===== src/rtl/uart_tx_mmio.sv =====
// uart_tx_mmio: memory-mapped 8N1 UART transmitter with a small TX FIFO.
//
// Register map (word addresses, full-width compare):
//   0 TXDATA  write pushes data_in[7:0]; reads return 0
//   1 STATUS  {.., count[4+FIFO_AW:4], overflow, busy, empty, full};
//             any write clears the sticky overflow bit
//   other     reads return 0, writes ignored
//
// Ports:
//   clk           system clock, rising edge
//   reset         asynchronous, active-high
//   write_enable  bus write strobe (one cycle per write)
//   read_enable   bus read strobe; data_out loads on the edge, else holds
//   address       word address within the peripheral
//   data_in       write data (only [7:0] used)
//   data_out      registered read data
//   uart_tx       serial line, idle high, driven straight from a flop
module uart_tx_mmio #(
  parameter int ADDR_WIDTH   = 8,
  parameter int DELAY_FRAMES = 234,
  parameter int FIFO_AW      = 3
) (
  input  logic                  clk,
  input  logic                  reset,
  input  logic                  write_enable,
  input  logic                  read_enable,
  input  logic [ADDR_WIDTH-1:0] address,
  input  logic [31:0]           data_in,
  output logic [31:0]           data_out,
  output logic                  uart_tx
);

  localparam int DEPTH = 1 << FIFO_AW;
  localparam int CW    = $clog2(DELAY_FRAMES);

  typedef enum logic [1:0] {IDLE, START, DATA, STOP} state_t;

  logic [7:0]         mem [DEPTH];
  logic [FIFO_AW-1:0] rd_ptr, wr_ptr;
  logic [FIFO_AW:0]   count;
  logic               overflow;

  state_t             state, state_d;
  logic [CW-1:0]      bit_cnt, bit_cnt_d;
  logic [2:0]         bit_idx, bit_idx_d;
  logic [7:0]         shift, shift_d;
  logic               tx_d;

  logic               sel_tx, sel_st;
  logic               full, empty, busy;
  logic               wr_tx, push, pop, bit_done;
  logic [31:0]        status, rdata;

  // Upper write-data bits have no function in this peripheral.
  logic               unused_data;
  assign unused_data = ^data_in[31:8];

  assign sel_tx   = (address == ADDR_WIDTH'(0));
  assign sel_st   = (address == ADDR_WIDTH'(1));
  assign full     = (count == (FIFO_AW+1)'(DEPTH));
  assign empty    = (count == '0);
  assign busy     = (state != IDLE);
  assign wr_tx    = write_enable && sel_tx;
  // Fullness is judged on the pre-edge count, so a pop on the same edge
  // does not rescue a write to a full FIFO.
  assign push     = wr_tx && !full;
  assign pop      = (state == IDLE) && !empty;
  assign bit_done = (bit_cnt == CW'(DELAY_FRAMES - 1));

  always_comb begin
    status                  = '0;
    status[0]               = full;
    status[1]               = empty;
    status[2]               = busy;
    status[3]               = overflow;
    status[4 +: FIFO_AW+1]  = count;
    if (sel_st) rdata = status;
    else        rdata = '0;
  end

  // FIFO bookkeeping
  always_ff @(posedge clk or posedge reset) begin
    if (reset) begin
      rd_ptr   <= '0;
      wr_ptr   <= '0;
      count    <= '0;
      overflow <= 1'b0;
    end else begin
      if (push) wr_ptr <= wr_ptr + FIFO_AW'(1);
      if (pop)  rd_ptr <= rd_ptr + FIFO_AW'(1);
      case ({push, pop})
        2'b10:   count <= count + (FIFO_AW+1)'(1);
        2'b01:   count <= count - (FIFO_AW+1)'(1);
        default: count <= count;
      endcase
      if (wr_tx && full)
        overflow <= 1'b1;
      else if (write_enable && sel_st)
        overflow <= 1'b0;
    end
  end

  always_ff @(posedge clk) begin
    if (push) mem[wr_ptr] <= data_in[7:0];
  end

  always_ff @(posedge clk or posedge reset) begin
    if (reset)            data_out <= '0;
    else if (read_enable) data_out <= rdata;
  end

  // Serializer state register
  always_ff @(posedge clk or posedge reset) begin
    if (reset) begin
      state   <= IDLE;
      bit_cnt <= '0;
      bit_idx <= '0;
      shift   <= '0;
      uart_tx <= 1'b1;
    end else begin
      state   <= state_d;
      bit_cnt <= bit_cnt_d;
      bit_idx <= bit_idx_d;
      shift   <= shift_d;
      uart_tx <= tx_d;
    end
  end

  always_comb begin
    state_d   = state;
    bit_cnt_d = bit_cnt;
    bit_idx_d = bit_idx;
    shift_d   = shift;
    case (state)
      IDLE: begin
        if (!empty) begin
          shift_d   = mem[rd_ptr];
          bit_cnt_d = '0;
          bit_idx_d = '0;
          state_d   = START;
        end
      end
      START: begin
        if (bit_done) begin
          bit_cnt_d = '0;
          bit_idx_d = '0;
          state_d   = DATA;
        end else begin
          bit_cnt_d = bit_cnt + CW'(1);
        end
      end
      DATA: begin
        if (bit_done) begin
          bit_cnt_d = '0;
          if (bit_idx == 3'd7) state_d   = STOP;
          else                 bit_idx_d = bit_idx + 3'd1;
        end else begin
          bit_cnt_d = bit_cnt + CW'(1);
        end
      end
      STOP: begin
        if (bit_done) begin
          bit_cnt_d = '0;
          state_d   = IDLE;
        end else begin
          bit_cnt_d = bit_cnt + CW'(1);
        end
      end
      default: state_d = IDLE;
    endcase

    // The line level is computed from the next state so the output flop
    // presents it in the same cycle the FSM enters that state.
    case (state_d)
      START:   tx_d = 1'b0;
      DATA:    tx_d = shift_d[bit_idx_d];
      default: tx_d = 1'b1;
    endcase
  end

endmodule


===== config.mk =====
export PLATFORM = asap7
export DESIGN_NAME = uart_tx_mmio
export DESIGN_NICKNAME = d
export VERILOG_FILES = /design/src/rtl/uart_tx_mmio.sv
export SDC_FILE = /design/constraint.sdc
export NUM_CORES = 1
export LEC_CHECK = 0
export ABC_CLOCK_PERIOD_IN_PS = 587
export BUFFER_PORTS_ARGS = -buffer_cell BUFx4_ASAP7_75t_R
export CAP_MARGIN = 20
export CELL_PAD_IN_SITES_DETAIL_PLACEMENT = 1
export CELL_PAD_IN_SITES_GLOBAL_PLACEMENT = 1
export CORE_MARGIN = 1.2
export CORE_UTILIZATION = 50
export CORNER = TC
export DETAILED_ROUTE_END_ITERATION = 10
export GPL_TIMING_DRIVEN = 1
export PLACE_DENSITY = 0.86
export SLEW_MARGIN = 15
export SYNTH_ARGS = -nofsm -noshare
export SYNTH_HDL_FRONTEND = slang
export SYNTH_SLANG_ARGS = --single-unit

===== constraint.sdc =====
# times in ps, capacitances in fF
create_clock -name clk -period 587 [get_ports clk]
set_input_delay 88.05 -clock clk [delete_from_list [all_inputs] [get_ports clk]]
set_output_delay 88.05 -clock clk [all_outputs]
set_load 1 [all_outputs]

==> flow_summary.ini, run 1 <==
[run_status]
status = finished clean

[floorplan]
die_w_um = 15.0
die_h_um = 15.0
fp.coreArea_um2 = 156
pin_count = 77
die-area_um2 = 225
rows = 46
initial_utilization_pct = 51.0

[logic_synthesis]
ys_async_sr_fraction_pct = 39.0
synthSimpleGateAreaFrac_pct = 23.0
syn_area_um2 = 79.3
yosys.area.top_type_share_pct = 23.5
synth_top_cell_by_area = DFFHQNx1
synth-compound-area-share_pct = 21.8
synth-warning-count = 1
yosys_most_used_dff = DFFHQNx1
synth.most_common_cell = NAND2x1
synth_cells = 576
synth_area_leaders = DFFHQNx1, DFFASRHQNx1, NAND2x1
ys_seq_elements = 105
synth_comb_area_leader = simple AND/OR/NAND/NOR gates
ys_seq_area_share_pct = 43.1
synthAdderAreaFrac_pct = 0.257
synth_area_per_cell_um2 = 0.138
ys_types = 37
synth_common_cells = NAND2x1, OA21x2, DFFHQNx1
synth_xor_xnor_area_share_pct = 2.02

[power]
clkPwrFrac_pct = 35.2
cellPowerDensity_nw_per_um2 = 3710
pwr-share-comb_pct = 4.8
power_switching_mw = 0.0849
p_int_mw = 0.227
swShare_pct = 27.2
p_leak_nw = 76.2
peakVddDrop_v = 0.00142
total_power_mw = 0.312
seqPwrFrac_pct = 60.0

[route]
drc = 0
final_antenna_net_count = 0
vias = 5003
drt_iter0_markers = 155
dr.pass1.iters = 4
routed_wl_um = 1470
vias_per_cell = 6.94
wl_per_cell_um = 2.04

[finish]
n_fill_cell = 1081
seq_area_um2 = 34.2
nets = 669
diodes = 0
drive_above_1_share_pct = 29.6
stdcell_area_um2 = 84.2
utilization_pct = 54.1
multi_input_area_um2 = 37.4
syn2layout_area_growth_pct = 6.14

[timing]
rsz0062_at_grt = false
setup_viol = 0
max_freq_mhz = 2390
layout_setup_ws_ps = 169
worstMarginPinSlew_ps = 209
timing.final.crit_share_pct = 71.2
finalCriticalPeriod_ps = 418
setup_tns_ps = 0
skew_ps = 5.05
slew_viol_final = 0
hold_viol_final = 0
max_slew_margin_pct = 34.5

[clocking]
post-cts-setup-buffer-count = 0
path_clk_slew_ps = 32
cts_max_path_buffers = 2
cts_resized = 0
cts_tree = done
h-tree-depth = 3
numCtsBuffers = 9
postCtsHoldBufs = 0
root_buffer = BUFx4
clock-sinks = 105
clkLatencyLatePin_ps = 68

[hold_path]
min_path_type = input port to flip-flop

[global_routing]
grt_pass1_vias = 5003
grt_pass1_wl_um = 2430
grt_max_degree = 42
track_usage_pct = 8.28
overflow = 0

[critical_path]
cp-end-kind = flip-flop
worstPathRequired_ps = 641
cp_max_fo = 16
crit_arrival_ps = 472
crit_type = input port to flip-flop
startpoint_type = input port

[placement]
port_buffers = 28
dp_hpwl_um = 1030
place.gp.congestion = 0.550
dpl_cell_area_um2 = 82.4
post-place-ws_ps = 105

[run]
max-cap-violations = 0
[cells by family after synthesis]
group,after synthesis
buffers and inverters,108
adder cells (fa/ha/maj),1
XOR/XNOR,10
other,2
AO/OA/AOI/OAI,148
AND/OR/NAND/NOR,202
flip-flops,105
[path summary, 6_finish.rpt]
check | slack, ps | from | to | cells past startpoint
worst min register to register | 54 | data_out[4] | data_out[4] | 1
min in group asynchronous | 64 | reset | bit_cnt[2] | 3
max in group asynchronous | 463 | reset | uart_tx | 3
worst max register to register | 172 | count[0] | mem[6][5] | 7
worst min-delay path | 41 | read_enable | data_out[2] | 2
worst max-delay path | 169 | address[1] | mem[6][5] | 8
[sequential cells by signal, indices dropped and copies added (netlist names)]
| signal | cells |
|---|---|
| bit_cnt | 8 |
| bit_idx | 3 |
| count | 4 |
| data_out | 8 |
| mem | 64 |
| overflow | 1 |
| rd_ptr | 3 |
| shift | 8 |
| state | 2 |
| uart_tx | 1 |
| wr_ptr | 3 |
[cell usage in the layout (no fill, tap or decap), types with 2 or more instances in the layout]
cell type	instances
NAND2x1	132
OA21x2	77
DFFHQNx1	64
INVx1	51
DFFASRHQNx1	41
TIEHIx1	41
BUFx4	37
TIELOx1	24
OA211x2	16
OR4x1	14
OR3x1	14
OAI21x1	11
OR2x2	10
AO21x1	10
XNOR2x2	9
AO33x2	9
OAI22x1	8
AND2x2	8
OR5x1	6
NOR2x1	6
OA31x2	6
AND3x1	5
AND4x1	4
AOI21x1	4
AO32x1	3
INVx3	3
BUFx3	3
AO31x2	2
[layer usage]
metal / vias up / routed length, um / part of all wire (%) / global-route usage, %
M1: 1943 / - / - / -
M2: 2763 / 572 / 39 / 18.2
M3: 235 / 766 / 52 / 17.5
M4: 62 / 84 / 5.7 / 1.64
M5: 0 / 51 / 3.5 / 2.80
M6: 0 / 0 / 0 / 0
M7: - / 0 / 0 / 0
[per-stage QoR]
step	hold WS, ps	instances
2_1_floorplan	54.0	639
3_3_place_gp	55.8	705
3_5_place_dp	56.4	705
4_1_cts	40.1	721
5_1_grt	38.0	721
6_report	41.3	721
[power groups by stage]
stage / Sequential, mW / Clock [mW] / Combinational (mW)
2_1_floorplan: 0.194 / 0 / 0.0121
3_3_place_gp: 0.195 / 0 / 0.0146
3_5_place_dp: 0.195 / 0 / 0.0148
4_1_cts: 0.187 / 0.112 / 0.0149
5_1_grt: 0.187 / 0.118 / 0.0163
6_report: 0.187 / 0.110 / 0.0151
[area by class of cell]
cell class / count / area share [%]
tap: 92 / 3.19
multi-input combinational: 361 / 44.4
sequential: 105 / 40.6
timing repair buffer: 31 / 3.70
clock inverter: 6 / 0.866
tie: 65 / 3.38
clock buffer: 10 / 1.23
inverter: 51 / 2.65
[critical path: stages]
cell and delay, ps:
BUFx4 22, OR4x1 40, OR5x1 57, OR3x1 65
OR2x2 43, OR3x1 81, NAND2x1 37, OA21x2 28
No activity file was read; power rests on OpenSTA's default activity.
==> inputs of run 2 (changes only) <==
--- a/config.mk
+++ b/config.mk
@@ -5,17 +5,17 @@
 export SDC_FILE = /design/constraint.sdc
 export NUM_CORES = 1
 export LEC_CHECK = 0
-export ABC_CLOCK_PERIOD_IN_PS = 587
+export ABC_CLOCK_PERIOD_IN_PS = 405
 export BUFFER_PORTS_ARGS = -buffer_cell BUFx4_ASAP7_75t_R
 export CAP_MARGIN = 20
 export CELL_PAD_IN_SITES_DETAIL_PLACEMENT = 1
 export CELL_PAD_IN_SITES_GLOBAL_PLACEMENT = 1
 export CORE_MARGIN = 1.2
-export CORE_UTILIZATION = 50
+export CORE_UTILIZATION = 47
 export CORNER = TC
 export DETAILED_ROUTE_END_ITERATION = 10
 export GPL_TIMING_DRIVEN = 1
-export PLACE_DENSITY = 0.86
+export PLACE_DENSITY = 0.82
 export SLEW_MARGIN = 15
 export SYNTH_ARGS = -nofsm -noshare
 export SYNTH_HDL_FRONTEND = slang
==> constraint.sdc (replaced) <==
# times in ps, capacitances in fF
create_clock -name clk -period 405 [get_ports clk]
set_input_delay 60.75 -clock clk [delete_from_list [all_inputs] [get_ports clk]]
set_output_delay 60.75 -clock clk [all_outputs]
set_load 1 [all_outputs]
==> run 2 against run 1 <==
Routed wire length fell by 2.7%. Cell area rose by 2.9%. Register-to-register slack got worse by 120 ps. Highest routed layer unchanged. Global-route usage fell by 0.75 points. Critical path depth fell by 1. Critical endpoint is now uart_tx. Utilization fell by 1.2 points.
==> flow_summary.ini, run 2 (synthesis results as in run 1) <==
[route]
wl_m2_um = 565
drc = 0
vias = 4985
wl_per_cell_um = 1.94
vias_per_cell = 6.75
drt_iter0_markers = 104
routed_wl_um = 1430
m4_length_um = 87
m3WireLength_um = 743
final_antenna_net_count = 0
dr.pass1.iters = 4

[finish]
nets = 686
stdcell_area_um2 = 86.7
final_common_cell = NAND2x1
final_cell_count_no_fill = 739
final_cell_mix = NAND2x1, OA21x2, DFFHQNx1
regMostFlops = mem
syn2layout_area_growth_pct = 9.23
utilization_pct = 52.9
diodes = 0
drive_above_1_share_pct = 31.3
largest_reg_flops = 64

[power]
p_int_mw = 0.354
total_power_mw = 0.480
power_switching_mw = 0.126
swShare_pct = 26.3
clkPwrFrac_pct = 39.0
peakVddDrop_v = 0.00200
pwr-share-comb_pct = 4.6
cellPowerDensity_nw_per_um2 = 5540
seqPwrFrac_pct = 56.4
p_leak_nw = 81.8

[placement]
dpl_cell_area_um2 = 84.3
port_buffers = 28
place.gp.congestion = 0.542
post-place-ws_ps = 10.4
placedCellCount = 724
dp_hpwl_um = 1030

[timing]
hold_viol_final = 0
max_freq_mhz = 2870
max_slew_margin_pct = 60.6
skew_ps = 5.83
rsz0062_at_grt = false
layout_setup_ws_ps = 56.1
worstMarginPinSlew_ps = 126
slew_viol_final = 0
setup_viol = 0
finalCriticalPeriod_ps = 349
setup_tns_ps = 0
timing.final.crit_share_pct = 86.1
timing.hold.ws_ps = 14.9

[run_status]
status = finished clean

[hold_path]
worstHoldStart = read_enable
min_path_type = input port to flip-flop
hold_depth = 2

[run]
max-cap-violations = 0

[critical_path]
slowest_stage = DFFASRHQNx1
r2r_slack_ps = 56
reg2regPathDepth = 7
cp_slowest_stage_delay_ps = 88
critPathTopFamily = simple AND/OR/NAND/NOR gates
path_cells = INVx1 -> AND4x1 -> AND5x1 -> AO31x2 -> AND3x1 -> AO33x2 -> OA31x2
timing.rr.start = bit_cnt[6]
regToRegEndpoint = uart_tx
worstPathRequired_ps = 457
crit_arrival_ps = 400
cp_max_fo = 7
cp_num_buf_inv = 1
crit_type = flip-flop to flip-flop
crit_end = uart_tx
critical_path_depth = 7
cp-end-kind = flip-flop
startpoint_type = flip-flop
cp-startpoint = bit_cnt[6]

[floorplan]
die_h_um = 15.4
initial_utilization_pct = 48.4
rows = 47
die-area_um2 = 237
pin_count = 77
fp.coreArea_um2 = 164
die_w_um = 15.4

[global_routing]
overflow = 0
grt_pass1_vias = 4992
grt_max_degree = 42
track_usage_pct = 7.53
grt_pass1_wl_um = 2390

[clocking]
cts_max_path_buffers = 2
numCtsBuffers = 9
cts_tree = done
clkLatencyLatePin_ps = 70
post-cts-setup-buffer-count = 0
cts_resized = 0
clock-sinks = 105
postCtsHoldBufs = 0
h-tree-depth = 3
root_buffer = BUFx4
path_clk_slew_ps = 30
[run 2: layout make-up]
class | instances | area, um^2
clock inverter | 4 | 0.846
tap | 94 | 2.74
timing repair buffer | 48 | 4.96
inverter | 51 | 2.23
tie | 65 | 2.84
clock buffer | 11 | 1.47
multi-input combinational | 361 | 37.4
fill | 1091 | 77.1
sequential | 105 | 34.2
[run 2: worst register-to-register path: stages, from the launching register on]
cell,delay [ps]
DFFASRHQNx1,88
INVx1,18
AND4x1,54
AND5x1,50
AO31x2,37
AND3x1,30
AO33x2,31
OA31x2,26
[run 2: how the worst min path moves through the flow]
stage	endpoint	slack [ps]
detailed placement	data_out[1]	56
global route	data_out[1]	8
CTS	data_out[1]	12
finish	data_out[1]	15
floorplan	data_out[0]	54
global placement	data_out[0]	56
[run 2: power by group through the flow]
| stage | sequential (mW) | clock [mW] | combinational (mW) |
|---|---|---|---|
| global placement | 0.282 | 0 | 0.0214 |
| CTS | 0.271 | 0.191 | 0.0218 |
| detailed placement | 0.282 | 0 | 0.0218 |
| finish | 0.271 | 0.187 | 0.0220 |
| global route | 0.271 | 0.201 | 0.0237 |
| floorplan | 0.281 | 0 | 0.0175 |
[run 2: routing by layer]
layer	part of all wire, %	GRT usage, %	up-vias
M5	2.6	1.81	0
M6	0	0	0
M7	0	0	-
M4	6.1	2.39	42
M2	39	15.9	2783
M1	-	-	1976
M3	52	16.3	184
